### config.mk
export PLATFORM = asap7
export DESIGN_NAME = uart_tx_mmio_flat
export DESIGN_NICKNAME = d
export VERILOG_FILES = /design/src/rtl/uart_tx_mmio_if.sv /design/src/rtl/uart_tx_mmio.sv /design/src/flat_wrapper.sv
export SDC_FILE = /design/constraint.sdc
export NUM_CORES = 1
export LEC_CHECK = 0
export BUFFER_PORTS_ARGS = -buffer_cell BUFx2_ASAP7_75t_R
export CAP_MARGIN = 40
export CORE_MARGIN = 1
export CORE_UTILIZATION = 50
export CORNER = TC
export DETAILED_ROUTE_END_ITERATION = 8
export HOLD_SLACK_MARGIN = 12.0
export PLACE_DENSITY = 0.73
export SLEW_MARGIN = 20
export SYNTH_ARGS = -nofsm -noshare
export SYNTH_HDL_FRONTEND = slang
export SYNTH_SLANG_ARGS = --single-unit
### constraint.sdc
# times in ps, capacitances in fF
create_clock -name clk -period 930 [get_ports clk]
set_clock_uncertainty 10 [all_clocks]
set_input_delay 0 -clock clk [delete_from_list [all_inputs] [get_ports clk]]
set_output_delay 0 -clock clk [all_outputs]
set_load 1 [all_outputs]
### src/rtl/uart_tx_mmio_if.sv
// Core data-memory port as seen by the memory-mapped UART transmitter.
// The core drives the master side; the UART register block is the slave.
interface uart_tx_mmio_if;
    logic [31:0] addr;
    logic        we;
    logic [1:0]  mem_ctrl;
    logic [31:0] write_data;
    logic        sel;
    logic [31:0] read_data;

    modport master (
        output addr, we, mem_ctrl, write_data,
        input  sel, read_data
    );

    modport slave (
        input  addr, we, mem_ctrl, write_data,
        output sel, read_data
    );
endinterface

### src/rtl/uart_tx_mmio.sv
// Memory-mapped UART transmitter: TX FIFO fed by core stores, drained by a bit-serial FSM.
// Define UART_TX_PARITY_EN for 8E1 frames (even parity bit); default build sends 8N1.
module uart_tx_mmio #(
    parameter logic [31:0] BASE_ADDR   = 32'h0001_0000,
    parameter int          FIFO_DEPTH  = 8,
    parameter logic [15:0] DEFAULT_DIV = 16'd433
) (
    input  logic          clk,
    input  logic          reset,
    uart_tx_mmio_if.slave bus,
    output logic          tx
);
    localparam int          PW      = $clog2(FIFO_DEPTH);
    localparam logic [PW:0] PTR_ONE = {{PW{1'b0}}, 1'b1};
`ifdef UART_TX_PARITY_EN
    localparam logic PAR_EN = 1'b1;
    typedef enum logic [2:0] {IDLE, START, DATA, PARITY, STOP} state_t;
`else
    localparam logic PAR_EN = 1'b0;
    typedef enum logic [2:0] {IDLE, START, DATA, STOP} state_t;
`endif

    state_t      state, state_n;
    logic [15:0] baud_div, baud_cnt, baud_n;
    logic [2:0]  bit_cnt, bit_n;
    logic [7:0]  shift, shift_n;
    logic        tx_n;
    logic        ovf;
    logic [PW:0] wr_ptr, rd_ptr;
    logic [7:0]  fifo_mem [FIFO_DEPTH];
    logic [7:0]  head;
    logic        full, empty, busy;
    logic        wr_en, push_req, push, pop;
    logic [1:0]  offset;
    logic [31:0] rdata;
    logic        unused_bits;
`ifdef UART_TX_PARITY_EN
    logic        par_q, par_n;
`endif

    assign bus.sel  = (bus.addr[31:4] == BASE_ADDR[31:4]);
    assign offset   = bus.addr[3:2];
    assign wr_en    = bus.sel & bus.we;
    assign push_req = wr_en && (offset == 2'd0);
    assign full     = (wr_ptr[PW] != rd_ptr[PW]) && (wr_ptr[PW-1:0] == rd_ptr[PW-1:0]);
    assign empty    = (wr_ptr == rd_ptr);
    // A full FIFO still accepts a byte when the FSM frees a slot in the same cycle
    assign push     = push_req && (!full || pop);
    assign head     = fifo_mem[rd_ptr[PW-1:0]];
    assign busy     = (state != IDLE);
    assign unused_bits = ^{bus.addr[1:0], bus.write_data[31:16]};

    always_comb begin
        rdata = 32'h0;
        if (bus.sel) begin
            case (offset)
                2'd1:    rdata = {27'h0, PAR_EN, ovf, busy, empty, full};
                2'd2:    rdata = {16'h0, baud_div};
                default: rdata = 32'h0;
            endcase
        end
    end
    assign bus.read_data = rdata;

    always_ff @(posedge clk) begin
        if (reset) begin
            baud_div <= DEFAULT_DIV;
            ovf      <= 1'b0;
            wr_ptr   <= '0;
            rd_ptr   <= '0;
        end else begin
            if (wr_en && offset == 2'd2 && bus.mem_ctrl == 2'b10)
                baud_div <= bus.write_data[15:0];
            if (push_req && full && !pop)
                ovf <= 1'b1;
            else if (wr_en && offset == 2'd1 && bus.write_data[3])
                ovf <= 1'b0;
            if (push)
                wr_ptr <= wr_ptr + PTR_ONE;
            if (pop)
                rd_ptr <= rd_ptr + PTR_ONE;
        end
    end

    always_ff @(posedge clk) begin
        if (push)
            fifo_mem[wr_ptr[PW-1:0]] <= bus.write_data[7:0];
        shift <= shift_n;
`ifdef UART_TX_PARITY_EN
        par_q <= par_n;
`endif
    end

    always_ff @(posedge clk) begin
        if (reset) begin
            state    <= IDLE;
            tx       <= 1'b1;
            baud_cnt <= 16'h0;
            bit_cnt  <= 3'h0;
        end else begin
            state    <= state_n;
            tx       <= tx_n;
            baud_cnt <= baud_n;
            bit_cnt  <= bit_n;
        end
    end

    // Every state entry reloads the baud counter, so a new BAUD_DIV only affects the next bit
    always_comb begin
        state_n = state;
        baud_n  = baud_cnt;
        bit_n   = bit_cnt;
        shift_n = shift;
        pop     = 1'b0;
`ifdef UART_TX_PARITY_EN
        par_n   = par_q;
`endif
        case (state)
            IDLE: begin
                if (!empty) begin
                    pop     = 1'b1;
                    shift_n = head;
                    state_n = START;
                    baud_n  = baud_div;
`ifdef UART_TX_PARITY_EN
                    par_n   = ^head;
`endif
                end
            end
            START: begin
                if (baud_cnt == 16'h0) begin
                    state_n = DATA;
                    baud_n  = baud_div;
                    bit_n   = 3'h0;
                end else begin
                    baud_n = baud_cnt - 16'h1;
                end
            end
            DATA: begin
                if (baud_cnt == 16'h0) begin
                    baud_n = baud_div;
                    if (bit_cnt == 3'h7) begin
`ifdef UART_TX_PARITY_EN
                        state_n = PARITY;
`else
                        state_n = STOP;
`endif
                    end else begin
                        bit_n   = bit_cnt + 3'h1;
                        shift_n = {1'b0, shift[7:1]};
                    end
                end else begin
                    baud_n = baud_cnt - 16'h1;
                end
            end
`ifdef UART_TX_PARITY_EN
            PARITY: begin
                if (baud_cnt == 16'h0) begin
                    state_n = STOP;
                    baud_n  = baud_div;
                end else begin
                    baud_n = baud_cnt - 16'h1;
                end
            end
`endif
            STOP: begin
                if (baud_cnt == 16'h0) begin
                    if (!empty) begin
                        pop     = 1'b1;
                        shift_n = head;
                        state_n = START;
                        baud_n  = baud_div;
`ifdef UART_TX_PARITY_EN
                        par_n   = ^head;
`endif
                    end else begin
                        state_n = IDLE;
                    end
                end else begin
                    baud_n = baud_cnt - 16'h1;
                end
            end
            default: state_n = IDLE;
        endcase
    end

    // tx is computed from the next state so the pin itself comes straight from a flop
    always_comb begin
        case (state_n)
            START:   tx_n = 1'b0;
            DATA:    tx_n = shift_n[0];
`ifdef UART_TX_PARITY_EN
            PARITY:  tx_n = par_n;
`endif
            default: tx_n = 1'b1;
        endcase
    end
endmodule
### src/flat_wrapper.sv
// flat-port wrapper written by rule: the top's interface ports become plain ports
module uart_tx_mmio_flat 
#(
    parameter logic [31:0] BASE_ADDR   = 32'h0001_0000,
    parameter int          FIFO_DEPTH  = 8,
    parameter logic [15:0] DEFAULT_DIV = 16'd433
)
  (clk, reset, tx, bus_addr, bus_we, bus_mem_ctrl, bus_write_data, bus_sel, bus_read_data);
  uart_tx_mmio_if bus_i ();
  input  logic clk;
  input  logic reset;
  output logic tx;
  input wire logic [$bits(bus_i.addr)-1:0] bus_addr;
  input wire logic [$bits(bus_i.we)-1:0] bus_we;
  input wire logic [$bits(bus_i.mem_ctrl)-1:0] bus_mem_ctrl;
  input wire logic [$bits(bus_i.write_data)-1:0] bus_write_data;
  output wire logic [$bits(bus_i.sel)-1:0] bus_sel;
  output wire logic [$bits(bus_i.read_data)-1:0] bus_read_data;
  assign bus_i.addr = bus_addr;
  assign bus_i.we = bus_we;
  assign bus_i.mem_ctrl = bus_mem_ctrl;
  assign bus_i.write_data = bus_write_data;
  assign bus_sel = bus_i.sel;
  assign bus_read_data = bus_i.read_data;
  uart_tx_mmio #(.BASE_ADDR(BASE_ADDR), .FIFO_DEPTH(FIFO_DEPTH), .DEFAULT_DIV(DEFAULT_DIV)) u_core (.clk(clk), .reset(reset), .bus(bus_i), .tx(tx));
endmodule
Word level (Yosys, flattened, before mapping) --
Memories as Yosys holds them, arrays and structs flattened. A register that Yosys moved wholly into a read port is not among the register bits. Cells that the tools add are included.
Word-level totals: output and inout bits 34, memories 1, word-level logic and storage cells 88, bits in latches 0, bits of input ports 69, bits in read-only memories 0, bits in writable memories 64, register bits 56
Memories:
- u_core.fifo_mem | depth 8, bits a word 8, read ports 1, clocked after Yosys merged registers in 1, write ports 1, RTL line uart_tx_mmio.sv:30 | logic [7:0] fifo_mem [FIFO_DEPTH];
Cells by class: magnitude comparators 0, multipliers 0, add/sub/neg operators 4, reduce and logical (&&, ||, !) cells 23, divide/modulo/power cells 0, bitwise gates (word level) 1, shift-type cells 0, mux-type cells 32, eq/ne operators 17
Operator list (count):
- 16-bit 2-to-1 mux | 3
- 16-bit case mux with 3 select lines | 1
- 32-bit 2-to-1 mux | 1
- 8-bit 2-to-1 mux | 4
- 16-bit case mux with 2 select lines | 1
- 3-bit 2-to-1 mux | 10
- 28-bit by 13-bit equality test with 1-bit output, second input constant | 1
- 8-bit case mux with 3 select lines | 1
- 16-bit logical NOT | 1
- 16-bit by 1-bit subtractor with 16-bit output, second input constant | 1
- 3-bit case mux with 4 select lines | 1
- 3-bit by 2-bit equality test with 1-bit output, second input constant | 3
- 1-bit logical AND | 9
- 3-bit nonzero test | 3
- 4-bit by 1-bit adder with 4-bit output, second input constant | 2
- 4-bit AND reduction | 2
- 1-bit 2-to-1 mux | 7
- 3-bit by 1-bit equality test with 1-bit output, second input constant | 2
- 2-bit by 1-bit != test with 1-bit output, second input constant | 3
- 3-bit case mux with 2 select lines | 1
- 2-bit equality test, second input constant | 2
- 4-bit equality test | 1
- 1-bit case mux with 2 select lines | 2
- 2-bit nonzero test | 2
- 12 further kinds | 13

Longest topological paths before layout --
Gate-level depths: netlist of run 1.
word-level depth 8, depth in mapped cells 10, gate-level depth less buffers 6

Least setup slack after synthesis of run 1 --
Ideal clock, no wire load.
path kind register to register, start point reg u_core.baud_cnt[0], end point mem u_core.fifo_mem[0][7], cell stages (with the launch flop) 11, required time 902.2 ps, setup time 17.8 ps, period minus slack after synthesis 373.9 ps, data arrival time 346.1 ps, path slack 556.1 ps, path buffers 4, path through DFFHQNx1 > AND4x1 > BUFx2 > NAND3x1 > OA211x2 > BUFx3 > OR5x1 > BUFx3 > BUFx6f > NAND2x1 > OA21x2
Between the ends: cells in the longest elaborated chain, start to end 7
Ends and longest elaborated chain:
- from (decl) | RTL line uart_tx_mmio.sv:24 | logic [15:0] baud_div, baud_cnt, baud_n;
- from (signal assigned) | RTL line uart_tx_mmio.sv:103 | baud_cnt <= baud_n;
- 16-bit logical NOT | RTL line uart_tx_mmio.sv:167 | if (baud_cnt == 16'h0) begin
- 1-bit 2-to-1 mux | RTL line uart_tx_mmio.sv:167
- 1-bit case mux with 2 select lines | RTL line uart_tx_mmio.sv:118 | case (state)
- 1-bit logical OR | RTL line uart_tx_mmio.sv:48 | assign push = push_req && (!full || pop);
- 1-bit logical AND | RTL line uart_tx_mmio.sv:48
- 1-bit 2-to-1 mux | RTL line uart_tx_mmio.sv:86 | if (push)
- 1-bit 2-to-1 mux (implied by the code) | RTL line uart_tx_mmio.sv:87 | fifo_mem[wr_ptr[PW-1:0]] <= bus.write_data[7:0];
- to (decl) | RTL line uart_tx_mmio.sv:30
No other way between the ends.

Worst setup path in the final report of run 1 --
start point reg u_core.baud_cnt[0], end point mem u_core.fifo_mem[1][2]
The elaborated chain is that of the path after synthesis.

==> summary.md, run 1 <==
| Metric | Value |
|---|---|
| Port bufs | `68` |
| Via density | `7.10` |
| Worst R2R Start | `u_core.baud_cnt[0]$_SDFF_PP0_` |
| Syn Area/Cell | `0.126 sq um` |
| Most frequent cell after synthesis | `NAND2x1` |
| Fmax | `2.27 GHz` |
| Actual slew at the worst max-slew pin | `241 ps` |
| Mapped Cells | `742` |
| Tot GR Track Use | `9.71%` |
| Post-DP HPWL | `1280 um` |
| Resized cells post-CTS | `0` |
| Die Area | `246 sq um` |
| Hold_ws | `14.8 ps` |
| Boundary pin count | `103` |
| Power density cells | `5720 nW/um^2` |
| Status | `finished clean` |
| CTS tree | `done` |
| Max_cap viols | `0` |
| Core area | `184 sq um` |
| Drt pass-1 iters | `4` |
| Tmin final | `440 ps` |
| 1st-iter DRT viols | `142` |
| CP arrival | `500 ps` |
| Largest cells by area after synthesis | `DFFHQNx1, NAND2x1, OA21x2` |
| Number of global-route vias before repair | `6583` |
| First-pass GRT wire length | `3100 um` |
| Crit path from | `u_core.baud_cnt[0]$_SDFF_PP0_` |
| Commonest cells in the netlist | `NAND2x1, DFFHQNx1, OA21x2, INVx1, BUFx2` |
| Synth top area share | `38.0%` |
| Flop and latch count out of synthesis | `122` |
| Seq/Total Area, Yosys | `38.0%` |
| Distinct cell type count after synthesis | `37` |
| Slew headroom | `24.5%` |
| Synth warnings | `1` |
| Worst setup SP type | `register` |
| Synth Flop Type | `DFFHQNx1` |
| Cell area after synthesis | `93.5 sq um` |
| Final max-slew violation count | `0` |
| Reg-to-reg slack, setup | `490 ps` |
| Leakage power | `109 nW` |
| CTS H-tree depth | `4` |
| CP Data Required Time | `990 ps` |
| Longest Clk Path Bufs | `2` |
| Share of cells above drive strength 1 | `43.3%` |
| Residual DRC | `0` |
| Post-route ant nets | `0` |
| Peak supply drop | `2980 uV` |
| Critical Path End | `u_core.fifo_mem[1][2]$_DFFE_PP_` |
| Setup CP Type | `register to register` |
| Final period utilization | `47.3%` |
| Clock latency on the worst-skew pair | `84 ps` |
| Crit path capture type | `register` |
| Via Count | `7004` |
| RSZ-0062 raised after global routing | `no` |
| Reg clk slew, reported paths | `16 ps` |
| Setup TNS Final | `0 ps` |
| Chip Width | `15.7 um` |
| Setup violators final | `0` |
| Area delta synth->final | `17.1%` |
| Core Rows | `50` |
| Worst-path maximum fanout | `16` |
| CTS sink count | `122` |
| Worst min path class | `input pin to register` |
| Placement Setup Slack | `509 ps` |
| Post-CTS setup buffer count | `0` |
| Worst setup margin | `490 ps` |
| Final Hold Fails | `0` |
| Grt ovf | `0` |
| R2R depth | `7` |
| Placer Congestion | `0.552` |
| N_diodes | `0` |
| Initial Utilization | `50.9%` |
| # fillers | `904` |
| NumNets Final | `943` |
| TritonCTS Buffers | `17` |
| Die height | `15.7 um` |
| Final wirelength | `1940 um` |
| Reg2Reg Capture Point | `u_core.fifo_mem[1][2]$_DFFE_PP_` |
| Cell taking the most area after synthesis | `DFFHQNx1` |
| Pin count of the biggest net entering global routing | `53` |
| Async S/R FF share, synth | `0%` |
| Routed length per instance | `1.97 um` |
| Root Buffer | `BUFx4` |
through the flow:
step | cells | area [sq um] | util, % | power, W
2_1_floorplan | 757 | 94.2 | - | 0.000431
3_3_place_gp | 847 | 95.7 | 52.1 | 0.000441
3_5_place_dp | 849 | 96.0 | 52.2 | 0.000444
4_1_cts | 985 | 109 | 59.6 | 0.000624
5_1_grt | 987 | 110 | 59.6 | 0.000642
6_report | 987 | 110 | 59.6 | 0.000626
cell type report:
cell class / instances / area [sq um] / area share (%)
Clock buffer: 20 / 4.21 / 3.85
Clock inverter: 12 / 1.66 / 1.52
Inverter: 65 / 2.84 / 2.59
Multi-Input combinational cell: 476 / 48.7 / 44.4
Sequential cell: 122 / 35.6 / 32.5
Tap cell: 100 / 2.92 / 2.66
Tie cell: 16 / 0.700 / 0.639
Timing Repair Buffer: 176 / 13.0 / 11.8
worst min path at each step:
stage / to / from / cells after the start
3_5_place_dp: u_core.baud_div[13]$_SDFFE_PP0P_ / bus_write_data[13] / 2
4_1_cts: u_core.fifo_mem[3][5]$_DFFE_PP_ / bus_write_data[5] / 6
5_1_grt: u_core.fifo_mem[3][5]$_DFFE_PP_ / bus_write_data[5] / 6
2_1_floorplan: u_core.baud_div[15]$_SDFFE_PP0P_ / bus_write_data[15] / 1
6_report: u_core.fifo_mem[3][5]$_DFFE_PP_ / bus_write_data[5] / 6
3_3_place_gp: u_core.baud_div[13]$_SDFFE_PP0P_ / bus_write_data[13] / 2
where the power goes:
part | internal [W] | switching (W) | leakage (nW)
registers | 0.000187 | 0.0000269 | 26.4
clock network | 0.000103 | 0.0000747 | 7.91
logic | 0.000107 | 0.000128 | 74.5
total | 0.000397 | 0.000229 | 109
cells in the final DEF, fill, tap and decap left out, types with 23 or more instances in the layout:
cell,count
INVx1,65
BUFx2,174
NOR2x1,23
OA211x2,47
OA21x2,74
AO21x1,23
OR3x1,29
DFFHQNx1,121
NAND2x1,132
worst max-delay path, stage by stage (launching register included):
cell and delay, ps:
DFFHQNx1 71, AND4x1 69, NAND3x1 33, OA211x2 55, OR5x1 105, NAND2x1 30
OA21x2 25, BUFx2 18
cell families after synthesis:
logic type / after synthesis / synth area share, %
AOI/OAI and AO/OA: 193 / 23.4
xor gates and xnor gates: 12 / 2.06
buffers and inverters: 143 / 9.88
DFF: 122 / 38.0
other: 1 / 0.0468
and+or+nand+nor: 271 / 26.6
state kept, by name (all words and copies together), names as in the netlist, named ones only:
register and cells:
u_core.baud_cnt 16, u_core.baud_div 16, u_core.bit_cnt 3, u_core.fifo_mem 64, u_core.ovf 1, u_core.rd_ptr 4
u_core.shift 8, u_core.state 2, u_core.tx 1, u_core.wr_ptr 4
metal layers:
metal / routed length (um) / GRT usage, % / part of all wire (%)
M4: 211 / 3.59 / 11
M2: 731 / 21.3 / 38
M6: 0 / 0 / 0
M5: 51 / 2.38 / 2.6
M3: 950 / 19.9 / 49
M7: 0 / 0 / 0
what timing repair did:
item                       CTS  global route
hold endpoints to repair   104             2
hold buffers               104             2
setup endpoints to repair    0             0
(Power assumes the default switching activity.)
==> run 2, diff against run 1 <==
clock period = 430 ps   (was 930 ps; I/O delays follow)
==> run 2 against run 1 <==
  * Sequential share of layout area fell by 0.40 points
  * Critical path depth down 1
  * Non-clock buffer count grew 11
  * Register-to-register slack worse by 460 ps
  * Setup slack worse by 460 ps
  * First-iteration DRC count grew 62%
  * Clock power increased by 150%
  * Highest routed layer unchanged
==> summary.md, run 2 (synthesis results as in run 1) <==
| Metric | Value |
|---|---|
| Status | `finished clean` |
| CP Data Required Time | `420 ps (-570 ps)` |
| CTS H-tree depth | `4 (unchanged)` |
| Wl on M2 | `738 um (+0.96%)` |
| M3 wire length | `995 um (+4.7%)` |
| Final period utilization | `93.6%` |
| Worst setup SP type | `register` |
| Placement Setup Slack | `58.8 ps (-450 ps)` |
| Routed length per instance | `2.02 um (+2.4%)` |
| R2R depth | `9 (+2)` |
| Switch Pwr | `0.000486 W (+110%)` |
| Placed cell area | `97.2 sq um (+1.3%)` |
| Crit path capture type | `output pin` |
| Via Count | `7140 (+1.9%)` |
| CTS tree | `done` |
| Slew headroom | `66.2% (+42 points)` |
| Final Hold Fails | `0 (unchanged)` |
| Clk network pwr share | `30.5% (+2.2 points)` |
| Setup TNS Final | `0 ps (unchanged)` |
| First-pass GRT wire length | `3220 um (+3.7%)` |
| Final cell count without fillers | `998 (+1.1%)` |
| Longest Clk Path Bufs | `2 (unchanged)` |
| Resized cells post-CTS | `0 (unchanged)` |
| Placed insts | `864 (+1.8%)` |
| Hold Path End | `u_core.baud_cnt[12]$_SDFF_PP0_` |
| Worst R2R Start | `u_core.wr_ptr[0]$_SDFFE_PP0P_` |
| Chip Width | `15.7 um (unchanged)` |
| Boundary pin count | `103 (unchanged)` |
| Clock latency on the worst-skew pair | `84 ps (about the same)` |
| Logic gate share of total power | `38.1% (+0.6 points)` |
| Highest-count cells in the layout ignoring fill and taps | `BUFx2, NAND2x1, DFFHQNx1` |
| Register share of total power | `31.5% (-2.7 points)` |
| Grt ovf | `0 (unchanged)` |
| CTS sink count | `122 (unchanged)` |
| Fmax | `2.48 GHz` |
| Power density cells | `12800 nW/um^2 (+120%)` |
| Int Power | `0.000938 W (+140%)` |
| DR top layer | `M5` |
| 1st-iter DRT viols | `230 (+62%)` |
| Die height | `15.7 um (unchanged)` |
| CP arrival | `392 ps (-107 ps)` |
| Drt pass-1 iters | `4 (unchanged)` |
| Worst-path maximum fanout | `10 (-6)` |
| Number of global-route vias before repair | `6727 (+2.2%)` |
| Hold_ws | `13.3 ps (-1.51 ps)` |
| Worst min path class | `input pin to register` |
| Hold buffers post-CTS | `102 (-1.9%)` |
| Via density | `7.15 (+0.82%)` |
| Tot GR Track Use | `10.1% (+0.39 points)` |
| Reg2Reg Capture Point | `u_core.fifo_mem[3][4]$_DFFE_PP_` |
| Share of cells above drive strength 1 | `44.0% (+0.69 points)` |
| Routed M4 length | `206 um (-2.4%)` |
| Sw Share | `34.2% (-2.4 points)` |
| Final instance area | `111 sq um (+1.2%)` |
| Max reg flops | `64 (unchanged)` |
| Final max-slew violation count | `0 (unchanged)` |
| Residual DRC | `0 (unchanged)` |
| Hold Startpoint | `reset` |
| Initial Utilization | `50.9% (unchanged)` |
| Post-route ant nets | `0 (unchanged)` |
| Root Buffer | `BUFx4` |
| Post-CTS setup buffer count | `0 (unchanged)` |
| Hold path depth | `6 (unchanged)` |
| N_diodes | `0 (unchanged)` |
| Reg-to-reg slack, setup | `34 ps (-457 ps)` |
| Actual slew at the worst max-slew pin | `108 ps (-133 ps)` |
| Commonest non-fill, non-tap cell in the layout | `BUFx2` |
| Area delta synth->final | `18.6%` |
| Port bufs | `68 (unchanged)` |
| TritonCTS Buffers | `17 (unchanged)` |
| Core area | `184 sq um (unchanged)` |
| Setup violators final | `0 (unchanged)` |
| NumNets Final | `954 (+1.2%)` |
| Tmin final | `402 ps` |
| Core Rows | `50 (unchanged)` |
| Final wirelength | `2010 um (+3.5%)` |
| Leakage power | `113 nW (+3.4%)` |
| CP Cell Sequence | `XNOR2x2 > AND4x1 > INVx1 > OAI22x1 > AND2x2 > BUFx2` |
| Placer Congestion | `0.561 (+1.6%)` |
| Worst setup margin | `27.6 ps (-463 ps)` |
| # fillers | `878 (-2.9%)` |
| Reg clk slew, reported paths | `15 ps (about the same)` |
| Pin count of the biggest net entering global routing | `35 (-34%)` |
| Slowest stage delay, CP | `73 ps (-32 ps)` |
| Peak supply drop | `5950 uV (+100%)` |
| Post-DP HPWL | `1360 um (+6.1%)` |
| Setup CP Type | `register to output pin` |
| Die Area | `246 sq um (unchanged)` |
| RSZ-0062 raised after global routing | `no` |
| Slowest-stage cell, CP | `DFFHQNx1` |
| Max_cap viols | `0 (unchanged)` |
## run 2: cell count changes in the layout (fill, tap and decap cells not counted), moves of 3 or more
cell / previous run / this run
BUFx3: 0 / 16
BUFx24: 1 / 4
INVx5: 6 / 0
BUFx4f: 0 / 3
## run 2: routing by layer
layer	vias to the layer above	track usage, %
M7	-	0
M6	0	0
M5	0	3.18
M4	82	3.24
M3	448	20.7
M2	3814	22.1
M1	2796	-
## run 2: per-stage QoR
| stage | total power [W] | utilization [%] |
|---|---|---|
| 2_1_floorplan | 0.000933 | - |
| 3_3_place_gp | 0.000969 | 52.9 |
| 3_5_place_dp | 0.000979 | 52.9 |
| 4_1_cts | 0.00142 | 60.4 |
| 5_1_grt | 0.00146 | 60.4 |
| 6_report | 0.00142 | 60.4 |
## run 2: cell type report
type | instances | area, sq um | area share, %
clock buffer | 28 | 5.89 | 5.31
sequential | 122 | 35.6 | 32.1
tap | 100 | 2.92 | 2.63
inverter | 65 | 2.84 | 2.56
clock inverter | 4 | 0.379 | 0.342
tie | 16 | 0.700 | 0.631
timing repair buffer | 187 | 13.9 | 12.6
multi-input combinational | 476 | 48.7 | 43.9
## run 2: critical path: cells and delay by family, from the launching register on
kind,cells,cell delay [ps]
and+or+nand+nor,2,90
xor gates and xnor gates,1,38
AOI/OAI and AO/OA,1,28
buffers and inverters,2,75
DFF,1,73
## run 2: worst max-delay path by stage
stage / startpoint / to / slack (ps) / cells past startpoint
2_1_floorplan: u_core.baud_cnt[0]$_SDFF_PP0_ / u_core.fifo_mem[0][7]$_DFFE_PP_ / 56 / 10
3_3_place_gp: u_core.wr_ptr[0]$_SDFFE_PP0P_ / u_core.baud_cnt[9]$_SDFF_PP0_ / 62 / 6
3_5_place_dp: u_core.wr_ptr[0]$_SDFFE_PP0P_ / u_core.baud_cnt[9]$_SDFF_PP0_ / 59 / 6
4_1_cts: u_core.wr_ptr[0]$_SDFFE_PP0P_ / bus_read_data[1] / 33 / 6
5_1_grt: u_core.wr_ptr[0]$_SDFFE_PP0P_ / bus_read_data[1] / 16 / 6
6_report: u_core.wr_ptr[0]$_SDFFE_PP0P_ / bus_read_data[1] / 28 / 6
## run 2: power groups by stage
stage                     logic, W  clock network [W]  registers (W)
after floorplan           0.000495                  0       0.000438
after global placement    0.000512                  0       0.000457
after detailed placement  0.000521                  0       0.000458
after CTS                 0.000535           0.000435       0.000448
after global routing      0.000561           0.000446       0.000451
final                     0.000542           0.000434       0.000448
